### config.mk
export PLATFORM = asap7
export DESIGN_NAME = sd_sector_arbiter
export DESIGN_NICKNAME = d
export VERILOG_FILES = /design/src/rtl/sd_sector_arbiter.sv
export SDC_FILE = /design/constraint.sdc
export NUM_CORES = 1
export LEC_CHECK = 0
export BUFFER_PORTS_ARGS = -buffer_cell BUFx2_ASAP7_75t_R
export CELL_PAD_IN_SITES_DETAIL_PLACEMENT = 1
export CELL_PAD_IN_SITES_GLOBAL_PLACEMENT = 1
export CORE_ASPECT_RATIO = 1.75
export CORE_UTILIZATION = 44
export CORNER = WC
export CTS_BUF_LIST = BUFx2_ASAP7_75t_R BUFx4_ASAP7_75t_R BUFx8_ASAP7_75t_R
export DETAILED_ROUTE_END_ITERATION = 7
export PLACE_DENSITY_LB_ADDON = 0.05
export SYNTH_ARGS = -nofsm -noshare
export SYNTH_HDL_FRONTEND = slang
export SYNTH_SLANG_ARGS = --single-unit
export TNS_END_PERCENT = 5
### constraint.sdc
# times in ps, capacitances in fF
create_clock -name clk -period 580 [get_ports clk]
set_clock_uncertainty 15 [all_clocks]
set_input_delay 29 -clock clk [delete_from_list [all_inputs] [get_ports clk]]
set_output_delay 29 -clock clk [all_outputs]
set_load 2 [all_outputs]
### src/rtl/sd_sector_arbiter.sv
// Round-robin arbiter sharing one SD block-read controller between NREQ sector requesters.
// Define SD_ARB_BYTE_ADDR_EN for byte-addressed (SDSC) cards; the default build passes sector indices through.
module sd_sector_arbiter #(
  parameter int NREQ        = 2,
  parameter int TIMEOUT_CYC = 50_000_000,
  parameter int IDX_W       = 32
) (
  input  logic                    clk,
  input  logic                    reset,
  input  logic [NREQ-1:0]         req,
  input  logic [NREQ*IDX_W-1:0]   req_sector,
  output logic [NREQ-1:0]         gnt,
  output logic [7:0]              rd_data,
  output logic                    rd_valid,
  output logic [8:0]              rd_index,
  output logic [NREQ-1:0]         done,
  output logic [NREQ-1:0]         err,
  input  logic                    sd_ready,
  output logic                    sd_read_en,
  output logic [31:0]             sd_address,
  input  logic [7:0]              sd_data,
  input  logic                    sd_data_ready
);

  // state  | meaning
  // ARB    | idle, pick next requester when the card is ready
  // ISSUE  | readEnable high until the controller drops ready
  // STREAM | forward 512 bytes to the owner
  // DRAIN  | wait for the controller to return to idle, then done
  // HALT   | watchdog fired, card state unknown, wait for reset
  typedef enum logic [2:0] {S_ARB, S_ISSUE, S_STREAM, S_DRAIN, S_HALT} state_t;

  localparam int OW = (NREQ > 1) ? $clog2(NREQ) : 1;
  localparam int WW = $clog2(TIMEOUT_CYC + 1);

  state_t           state, state_nxt;
  logic [OW-1:0]    rr_ptr, owner, pick_idx;
  logic             pick_valid;
  logic [IDX_W-1:0] pick_sector;
  logic [31:0]      pick_addr;
  logic             pick_bad;
  logic [9:0]       byte_cnt;
  logic [WW-1:0]    wd_cnt;
  logic             wd_expired, wd_active;
  logic             do_grant, do_reject, do_byte, do_done, do_timeout;

  function automatic logic [OW-1:0] ptr_next(input logic [OW-1:0] p);
    if (int'(p) == NREQ - 1) return '0;
    return p + 1'b1;
  endfunction

  always_comb begin
    int idx;
    idx        = 0;
    pick_valid = 1'b0;
    pick_idx   = '0;
    for (int k = 0; k < NREQ; k++) begin
      idx = int'(rr_ptr) + k;
      if (idx >= NREQ) idx = idx - NREQ;
      if (!pick_valid && req[idx]) begin
        pick_valid = 1'b1;
        pick_idx   = OW'(idx);
      end
    end
  end

  assign pick_sector = req_sector[pick_idx*IDX_W +: IDX_W];

`ifdef SD_ARB_BYTE_ADDR_EN
  // SDSC cards take a byte address; indices past 4 GiB cannot be expressed.
  assign pick_addr = 32'(pick_sector) << 9;
  assign pick_bad  = (pick_sector >> 23) != '0;
`else
  assign pick_addr = 32'(pick_sector);
  assign pick_bad  = 1'b0;
`endif

  assign wd_expired = (wd_cnt == '0);
  assign wd_active  = (state == S_ISSUE) || (state == S_STREAM) || (state == S_DRAIN);

  always_ff @(posedge clk or negedge reset) begin
    if (!reset) state <= S_ARB;
    else        state <= state_nxt;
  end

  always_comb begin
    state_nxt  = state;
    do_grant   = 1'b0;
    do_reject  = 1'b0;
    do_byte    = 1'b0;
    do_done    = 1'b0;
    do_timeout = 1'b0;
    case (state)
      S_ARB: begin
        if (sd_ready && pick_valid) begin
          if (pick_bad) begin
            do_reject = 1'b1;
          end else begin
            do_grant  = 1'b1;
            state_nxt = S_ISSUE;
          end
        end
      end
      S_ISSUE: begin
        if (wd_expired) begin
          do_timeout = 1'b1;
          state_nxt  = S_HALT;
        end else if (!sd_ready) begin
          state_nxt = S_STREAM;
        end
      end
      S_STREAM: begin
        if (wd_expired) begin
          do_timeout = 1'b1;
          state_nxt  = S_HALT;
        end else if (sd_data_ready && !byte_cnt[9]) begin
          do_byte = 1'b1;
          if (byte_cnt == 10'd511) state_nxt = S_DRAIN;
        end
      end
      S_DRAIN: begin
        if (wd_expired) begin
          do_timeout = 1'b1;
          state_nxt  = S_HALT;
        end else if (sd_ready) begin
          do_done   = 1'b1;
          state_nxt = S_ARB;
        end
      end
      S_HALT:  state_nxt = S_HALT;
      default: state_nxt = S_HALT;
    endcase
  end

  always_ff @(posedge clk or negedge reset) begin
    if (!reset) begin
      gnt        <= '0;
      owner      <= '0;
      rr_ptr     <= '0;
      rd_data    <= '0;
      rd_valid   <= 1'b0;
      rd_index   <= '0;
      done       <= '0;
      err        <= '0;
      sd_read_en <= 1'b0;
      sd_address <= '0;
      byte_cnt   <= '0;
      wd_cnt     <= '0;
    end else begin
      rd_valid   <= do_byte;
      done       <= '0;
      err        <= '0;
      sd_read_en <= (state_nxt == S_ISSUE);
      if (wd_active && !wd_expired) wd_cnt <= wd_cnt - 1'b1;
      if (do_grant) begin
        owner      <= pick_idx;
        gnt        <= NREQ'(1) << pick_idx;
        sd_address <= pick_addr;
        byte_cnt   <= '0;
        wd_cnt     <= WW'(TIMEOUT_CYC - 1);
      end
      if (do_reject) begin
        err    <= NREQ'(1) << pick_idx;
        rr_ptr <= ptr_next(pick_idx);
      end
      if (do_byte) begin
        rd_data  <= sd_data;
        rd_index <= byte_cnt[8:0];
        byte_cnt <= byte_cnt + 1'b1;
      end
      if (do_done) begin
        done   <= gnt;
        rr_ptr <= ptr_next(owner);
        gnt    <= '0;
      end
      if (do_timeout) begin
        err <= gnt;
        gnt <= '0;
      end
    end
  end

endmodule

* Word-level counts from Yosys, hierarchy flattened
Index checks and enable logic that the tools add are counted.
Storage, ports and cells: register bits 98, output and inout port bits 57
Cells by class: add/sub/neg operators 6, magnitude comparators 4, equality and inequality tests 5, shift-type cells 2, multiplexer cells 45, reductions and logical operators 15
Operators with widths (count):
- $lt A32 B3 Y1 const B | 2
- $mux W32 | 2
- $shiftx A64 B7 Y32 | 1
- $mux W26 | 2
- $logic_not A26 Y1 | 1
- $sub A26 B1 Y26 const B | 1
- $mux W1 | 25
- $mux W3 | 8
- $mux W10 | 2
- $pmux W3 S4 | 1
- $add A10 B1 Y10 const B | 1
- $eq A10 B9 Y1 const B | 1
- $mux W2 | 5
- $eq A3 B1 Y1 const B | 2
- $eq A3 B2 Y1 const B | 2
- $logic_and A1 B1 Y1 | 4
- $reduce_bool A2 Y1 | 2
- $logic_not A1 Y1 | 3
- $logic_not A3 Y1 | 1
- $reduce_bool A3 Y1 | 1
- $reduce_or A3 Y1 | 1
- $sub A1 B2 Y3 const B | 1
- $sub A2 B2 Y3 const B | 1
- $add A1 B1 Y2 const B | 1
- 5 further kinds | 6

* Logic depth before layout (Yosys ltp)
Gate-level depths: netlist of run 1.
word-level depth 15, depth in mapped cells 7, mapped depth without buffers 6

* Least setup slack after synthesis of run 1
OpenSTA, ideal clock, no wires.
path type reg2reg, from register wd_cnt[1], to register byte_cnt[1], arrival time 405.8 ps, data required time 529.1 ps, path slack 123.3 ps, cell stages (with the launch flop) 7, path buffers 1, path through DFFASRHQNx1 -> AND4x2 -> AND5x2 -> NAND3x2 -> BUFx4f -> AOI21x1 -> AO221x1
On the way: longest elaborated chain between the ends 4
Ends and longest elaborated chain:
- start, declared | RTL line 43 | logic [WW-1:0] wd_cnt;
- start signal, assigned | RTL line 154 | if (wd_active && !wd_expired) wd_cnt <= wd_cnt - 1'b1;
- start signal, assigned | RTL line 160 | wd_cnt <= WW'(TIMEOUT_CYC - 1);
- $logic_not A26 Y1 * | RTL line 78 | assign wd_expired = (wd_cnt == '0);
- $mux W1 * | RTL line 113 | if (wd_expired) begin
- $mux W1 * | RTL line 93 | case (state)
- $mux W10 or $reduce_bool A2 Y1 (tied branches)
- end signal, assigned | RTL line 169 | byte_cnt <= byte_cnt + 1'b1;
- end, declared | RTL line 42 | logic [9:0] byte_cnt;
Every way passes the cells marked *; elsewhere a longest branch is shown, timed or not. A chain may end at the register's enable or synchronous reset.

* Worst setup path after layout of run 1
from register wd_cnt[4], to register wd_cnt[7]
On the way: longest elaborated chain between the ends 4
Ends and longest elaborated chain:
- parallel branches: the longest is 4 deep, another holds $sub A26 B1 Y26
Parallel ways; which one is timed is not known. The select of a mux whose other input is x is not followed.

==> impl_metrics.toml, run 1 <==
[cts]
tritoncts.num_buffers = 9
clock_latency_ps = 96
cts-root-buf = "BUFx4"
htreeDepth = 3
cts_hold_buf = 147
cts_tree = "done"
cts_sinks = 98
clock_path_buffers = 2
postCtsSetupBuffers = 0
cts.clk_slew.worst_paths_ps = 42

[place]
dpl.hpwl_mm = 1.33
routabilityCongestion = 0.547
io_buffers = 134

[timing]
hold_slack_ps = 4.94
hold_violations = 0
slew_headroom_pct = 24.2
rsz0062_at_grt = "false"
setup_viol_count_final = 0
fmax_mhz = 1910
final_max_slew_viol_count = 0
post-route-min-period_ps = 523
worst_pin_slew_ps = 242
tns_ps = 0
period_share_pct = 90.1

[detailed_routing]
ant_nets = 0
drcViolationCount = 0
drt_iter0_drc = 132
firstDrtPassIters = 3
routedWlPerCell_um = 2.07
via_per_inst = 6.33
vias = 6817
wl_mm = 2.23

[worst_setup_path]
r2r_cells = 6
r2r-end = "wd_cnt[7]"
cp-end-kind = "flip-flop"
r2r_slack_ps = 57
critPathKind = "flip-flop to flip-flop"
crit_end = "wd_cnt[7]"
worstPathRequired_ps = 632
worst_setup_path_start_kind = "flip-flop"
worstPathArrival_ps = 575
worstSetupStartpoint = "wd_cnt[4]"
r2r-start = "wd_cnt[4]"
worstPathMaxFanout = 27

[global_route]
overflow = 0
grt.m2_usage_pct = 22.8
gr-usage-m4_pct = 2.18
grt_pass1_vias = 6774
busiest_layer = "M3"
grt_pass1_wl_mm = 3.53
use_m3_pct = 27.1
grtUsageTotal_pct = 11.5
grt_max_degree = 65

[yosys]
ys_seq_area_share_pct = 47.9
synth.top_cell.area_share_pct = 47.9
synthesis.area_sq_um = 77.6
synth_seq_cells = 98
synth.area.top_cells = "DFFASRHQNx1 48%, INVx1 6.9%, AOI21x1 6.6%, NAND2x1 6.2%, OA211x2 5.0%"
netlist.top_cell.by_area = "DFFASRHQNx1"
avgSynthCellArea_sq_um = 0.135
synth-warning-count = 1
synth_cells = 573
synth_cell_types = 31

[layout]
utilization_pct = 61.8
seq_area_sq_um = 37.1
diodes = 0
multi_input_area_sq_um = 32.7
area_growth_pct = 37.4
nNetsFinal = 1023
final_layout_size_suffix_gt1_share_pct = 40.6
fillers = 1420

[power_and_ir_drop]
p_seq_share_pct = 39.8
switching_share_pct = 38.0
ir_worst_vdd_uv = 2360
comb_power_share_pct = 47.2
netSwitchingPower_w = 0.000248
leakage_nw = 1080
finalPower_w = 0.000652
powerDensity_nw_per_um2 = 6110
p_clk_share_pct = 13.0
p_int_w = 0.000403

[floorplanning]
num_rows = 64
die_width_um = 12.0
dieArea_sq_um = 236
initial_utilization_pct = 45.0
num_io_pins = 135
die_y_um = 19.6
core_sq_um = 173

[worst_hold_path]
hold_path_class = "input port to flip-flop"

[run_status]
status = "complete, no violations"

[job]
maxCapViolCount = 0
## cell families (layout without fill, tap and decap cells)
kind of cell	after synthesis	in the layout	synth area share, %
AND/OR/NAND/NOR	173	173	21.3
buffers and inverters	153	432	9.90
AO/OA/AOI/OAI	146	146	20.5
flip-flops	98	98	47.9
XOR/XNOR	2	2	0.413
other	1	98	0.0564
## how the worst min path moves through the flow
stage | startpoint | to | slack [ps] | cells past startpoint
after floorplan | reset | byte_cnt[0] | -14 | 0
after global placement | sd_ready | state[1] | 61 | 3
after detailed placement | sd_ready | state[1] | 65 | 3
after CTS | sd_ready | state[1] | 1 | 5
after global routing | sd_ready | state[1] | 2 | 5
final | sd_ready | state[1] | 5 | 5
## worst max-delay path: stages, from the launching register on
cell	delay, ps
DFFASRHQNx1	131
AND4x1	56
AND5x2	54
NAND3x2	48
BUFx3	84
AND3x1	63
OA21x2	37
## cells in the final DEF, fill, tap and decap left out, drive strengths merged, types with 8 or more instances in the layout
cell type and instances:
BUF 307, INV 125, DFFASRHQN 98, TIEHI 98, NAND2 56, AOI21 44
AND3 36, AO21 36, OA211 33, AND4 24, OA21 18, AND2 14
OR4 10, NOR2 9, OAI21 8, OR3 8
## per-layer routing
layer / wire length [um] / vias to the layer above
M7: 0 / -
M6: 0 / 0
M5: 89 / 0
M4: 157 / 78
M3: 1240 / 386
M2: 735 / 3803
M1: - / 2550
## Yosys cell counts (all sizes together)
master	instances
INV	123
DFFASRHQN	98
NAND2	56
AOI21	44
AND3	36
AO21	36
OA211	33
BUF	30
AND4	24
OA21	18
AND2	14
OR4	10
NOR2	9
OAI21	8
OR3	8
AND5	6
AO221	6
OR5	4
OR2	3
NAND3	2
XNOR2	2
AO32	1
NOR3	1
TIEHI	1
## flip-flops by register name, summed over array words and instances, names as in the netlist
register	flops
byte_cnt	10
gnt	2
rr_ptr	1
sd_read_en	1
owner	1
wd_cnt	26
err	2
sd_address	32
state	3
rd_valid	1
done	2
rd_index	9
rd_data	8
## cell type report
class | count | area share (%)
Tie cell | 98 | 4.02
Clock inverter | 2 | 0.137
Tap cell | 128 | 3.50
Multi-Input combinational cell | 321 | 30.7
Timing Repair Buffer | 294 | 20.4
Inverter | 123 | 5.08
Sequential cell | 98 | 34.8
Clock buffer | 13 | 1.33
## through the flow
stage | setup slack (ps) | cells | instance area [sq um]
2_1_floorplan | 123 | 670 | 81.9
3_3_place_gp | 83.1 | 913 | 94.1
3_5_place_dp | 69.5 | 913 | 94.1
4_1_cts | 59.8 | 1075 | 107
5_1_grt | 42.7 | 1077 | 107
6_report | 57.1 | 1077 | 107
## power by group through the flow
stage          logic, W  registers (W)  clock network, W
2_1_floorplan  0.000180       0.000256                 0
3_3_place_gp   0.000254       0.000260                 0
3_5_place_dp   0.000258       0.000262                 0
4_1_cts        0.000301       0.000257         0.0000854
5_1_grt        0.000324       0.000263         0.0000899
6_report       0.000308       0.000260         0.0000847
Power figures use the tool's default switching activity.
==> run 2: changes to the inputs <==
Settings changed: GPL_TIMING_DRIVEN from default to 0.
==> impl_metrics.toml, run 2 (synthesized netlist as in run 1, its figures left out) <==
[worst_setup_path]
cp-end-kind = "flip-flop"
crit_buf_inv = 4
crit_family = "buffers and inverters"
cpPeakStageDelay_ps = 139
worstPathMaxFanout = 10
worst_setup_path_start_kind = "flip-flop"
critPathKind = "flip-flop to flip-flop"
crit_chain = "AND4x1 -> OA21x2 -> BUFx2 -> BUFx2 -> OA211x2 -> BUFx2 -> AOI21x1 -> BUFx2"
crit_slowest_cell = "DFFASRHQNx1"
worstPathArrival_ps = 586
worstPathRequired_ps = 640
cpMostUsedCell = "BUFx2"

[job]
maxCapViolCount = 0

[floorplanning]
die_y_um = 19.6
initial_utilization_pct = 45.0
num_rows = 64
dieArea_sq_um = 236
die_width_um = 12.0
num_io_pins = 135
core_sq_um = 173

[timing]
final_max_slew_viol_count = 0
hold_slack_ps = 8.53
period_share_pct = 90.7
slew_headroom_pct = 46.3
worst_pin_slew_ps = 172
setup_viol_count_final = 0
post-route-min-period_ps = 526
tns_ps = 0
hold_violations = 0
rsz0062_at_grt = "false"
fmax_mhz = 1900

[power_and_ir_drop]
leakage_nw = 1110
powerDensity_nw_per_um2 = 6070
finalPower_w = 0.000658
ir_worst_vdd_uv = 2170

[layout]
final_layout_size_suffix_gt1_share_pct = 41.9
area_growth_pct = 39.7
largest_register_ffs = 32
diodes = 0
regMostFlops = "sd_address"
nNetsFinal = 1046
mostFrequentLayoutCells = "312 x BUFx2, 122 x INVx1, 98 x DFFASRHQNx1, 98 x TIEHIx1, 55 x NAND2x1"
mostFrequentLayoutCell = "BUFx2"
fillers = 1420
fin_cells = 1100
largest_registers = "sd_address x32, wd_cnt x26, byte_cnt x10"

[place]
place_inst = 934
routabilityCongestion = 0.554
io_buffers = 134
dpl.hpwl_mm = 1.54

[detailed_routing]
drcViolationCount = 0
firstDrtPassIters = 3
via_per_inst = 6.49
drt_iter0_drc = 95
wl_mm = 2.49
routedWlPerCell_um = 2.26
drt-m2-wl_um = 791
route.m4.wl_um = 184
route.m3.wl_mm = 1.42
vias = 7137
ant_nets = 0

[cts]
cts_tree = "done"
tritoncts.num_buffers = 9
cts_sinks = 98
postCtsSetupBuffers = 0
clock_latency_ps = 101
cts-root-buf = "BUFx4"
htreeDepth = 3
cts.clk_slew.worst_paths_ps = 49
clock_path_buffers = 2

[global_route]
grtUsageTotal_pct = 12.8
grt_pass1_vias = 7190
overflow = 0
grt_max_degree = 39
grt_pass1_wl_mm = 3.86

[worst_hold_path]
hold_path_class = "input port to async pin"

[run_status]
status = "complete, no violations"
run 2: cell count changes in the layout (fill, tap and decap cells not counted), sizes merged:
cell	before	now
INV	125	128
BUF	307	327
run 2: final timing paths:
check / start / cells after the start / end / slack (ps)
max in group asynchronous: reset / 6 / rd_index[2] / 446
setup reg to reg: state[2] / 8 / sd_address[5] / 54
hold reg to reg: rd_index[0] / 1 / rd_index[0] / 71
hold / removal: reset / 5 / sd_address[23] / 9
min in group clk: sd_data[6] / 5 / rd_data[6] / 9
setup / recovery: state[2] / 8 / sd_address[5] / 54
run 2: metrics by stage:
stage                     utilization (%)  setup WS [ps]  cell area, sq um
final                                62.8           54.0               108
after detailed placement             55.6           74.0              96.0
after global routing                 62.8           42.1               108
after floorplan                         -            123              81.9
after global placement               55.2           78.2              95.4
after CTS                            62.8           63.6               108
run 2: power breakdown:
group | internal, W | switching [W] | leakage [nW] | total (W)
registers | 0.000218 | 0.0000415 | 242 | 0.000260
clock network | 0.0000262 | 0.0000541 | 21.5 | 0.0000803
logic | 0.000154 | 0.000163 | 846 | 0.000318
run 2: timing repair:
item                                    in CTS  in global routing
resized for setup                            0                  0
endpoints found under the hold margin       98                  1
endpoints found under the setup margin       0                  0
hold buffers                               150                  1
run 2: per-layer routing:
layer	up-vias	part of all wire (%)	global-route usage, %
M7	-	0	0
M6	0	0	0
M5	0	3.9	3.57
M4	94	7.4	2.88
M3	436	57	30.9
M2	4011	32	24.0
M1	2596	-	-
run 2: area by class of cell:
cell class	count	area (sq um)	area share, %
tie	98	4.29	3.95
buffer	30	2.26	2.08
clock inverter	5	0.379	0.350
sequential	98	37.1	34.3
timing repair buffer	287	21.4	19.8
multi-input combinational	321	32.7	30.2
inverter	123	5.42	5.00
clock buffer	10	0.991	0.915
tap	128	3.73	3.44
run 2: worst min-delay path: cells and delay by family:
kind	cells	cell delay [ps]
buf+inv	5	135
==> run 3: changes to the inputs <==
Settings changed: REMOVE_ABC_BUFFERS from default to 1.
==> impl_metrics.toml, run 3 (synthesized netlist as in run 1, its figures left out) <==
[floorplanning]
num_io_pins = 135
num_rows = 64
dieArea_sq_um = 236
die_width_um = 12.0
die_y_um = 19.6
core_sq_um = 173
initial_utilization_pct = 45.0

[cts]
clock_latency_ps = 96
cts_resized = 0
cts_tree = "done"
htreeDepth = 3
cts-root-buf = "BUFx4"
clock_path_buffers = 2
tritoncts.num_buffers = 9
cts.clk_slew.worst_paths_ps = 40
cts_sinks = 98

[power_and_ir_drop]
p_int_w = 0.000415
p_clk_share_pct = 12.0
powerDensity_nw_per_um2 = 6040
netSwitchingPower_w = 0.000251
leakage_nw = 1170
comb_power_share_pct = 49.5
switching_share_pct = 37.6
p_seq_share_pct = 38.5
ir_worst_vdd_uv = 2770

[run_status]
status = "complete, no violations"

[timing]
setup_slack_ps = 30.5
hold_violations = 0
period_share_pct = 94.7
rsz0062_at_grt = "false"
fmax_mhz = 1820
tns_ps = 0
setup_viol_count_final = 0
worst_pin_slew_ps = 262
hold_slack_ps = 8.61
final_max_slew_viol_count = 0
slew_headroom_pct = 18.0
post-route-min-period_ps = 550

[detailed_routing]
firstDrtPassIters = 3
wl_mm = 2.22
vias = 7024
drcViolationCount = 0
via_per_inst = 6.35
routedWlPerCell_um = 2.01
ant_nets = 0
drt_iter0_drc = 151

[layout]
largest_register_ffs = 32
area_growth_pct = 42.3
mostFrequentLayoutCells = "311 x BUFx2, 122 x INVx1, 98 x DFFASRHQNx1, 98 x TIEHIx1, 55 x NAND2x1"
fillers = 1439
utilization_pct = 64.0
nNetsFinal = 1054
mostFrequentLayoutCell = "BUFx2"
final_layout_size_suffix_gt1_share_pct = 42.4
diodes = 0
regMostFlops = "sd_address"
largest_registers = "sd_address x32, wd_cnt x26, byte_cnt x10"

[place]
dpl.hpwl_mm = 1.31
routabilityCongestion = 0.519
io_buffers = 134
dp_slack_ps = -28.6

[worst_setup_path]
worstPathRequired_ps = 632
crit_buf_inv = 2
critPathKind = "flip-flop to flip-flop"
cp-end-kind = "flip-flop"
crit_chain = "AND4x1 -> OA21x2 -> OA211x2 -> BUFx2 -> AOI21x1 -> BUFx2"
cpMostUsedCell = "BUFx2"
crit_slowest_cell = "DFFASRHQNx1"
worstPathMaxFanout = 47
cpPeakStageDelay_ps = 136
worstPathArrival_ps = 602
crit_family = "compound AO/OA/AOI/OAI gates"
worst_setup_path_start_kind = "flip-flop"

[global_route]
grt_max_degree = 48
grtUsageTotal_pct = 11.2
grt_pass1_wl_mm = 3.49
grt_pass1_vias = 7025
overflow = 0

[job]
maxCapViolCount = 0

[worst_hold_path]
hold_path_class = "input port to flip-flop"
## run 3: layer usage
metal	GRT usage [%]	up-vias	wire length [um]
M3	26.0	413	1240
M4	3.67	74	195
M1	-	2611	-
M5	2.80	0	67
M7	0	-	0
M2	21.6	3926	719
M6	0	0	0
## run 3: through the flow
| step | area (sq um) | instances | total power [W] |
|---|---|---|---|
| floorplan | 79.6 | 640 | 0.000433 |
| global placement | 93.1 | 902 | 0.000515 |
| detailed placement | 96.0 | 916 | 0.000525 |
| CTS | 109 | 1089 | 0.000652 |
| global route | 110 | 1107 | 0.000690 |
| finish | 110 | 1107 | 0.000667 |
## run 3: repair_timing
item	CTS	global route
endpoints found under the setup margin	23	24
hold endpoints to repair	104	0
pin swaps	0	2
hold buffers	154	0
setup buffers	5	18
## run 3: tightest hold or removal path, cell delays in order
cell and delay, ps:
BUFx2 23, BUFx2 32, AND4x1 27, AO21x1 33
## run 3: power groups by stage
stage	clock network, W	logic [W]	registers, W
final	0.0000797	0.000330	0.000257
after CTS	0.0000806	0.000314	0.000257
after floorplan	0	0.000177	0.000256
after global placement	0	0.000253	0.000262
after detailed placement	0	0.000262	0.000263
after global routing	0.0000838	0.000346	0.000260
## run 3: worst paths after layout
kind                       startpoint             end  slack (ps)  depth (start not counted)
max                          state[2]  sd_address[18]          30                          6
min                          sd_ready      sd_read_en           9                          4
max reg2reg                  state[2]  sd_address[18]          30                          6
min reg2reg                    rr_ptr          rr_ptr          72                          1
max in group asynchronous       reset   sd_address[2]         421                          7
min in group asynchronous       reset           owner          26                          6
## run 3: cell type report
cell class	instances	area, sq um	area share (%)
flip-flops and latches	98	37.1	33.7
multi-input cells	321	32.7	29.7
repair buffers	325	25.7	23.3
inverters	123	5.42	4.91
tie cells	98	4.29	3.88
well taps	128	3.73	3.38
clock buffers	14	1.39	1.25
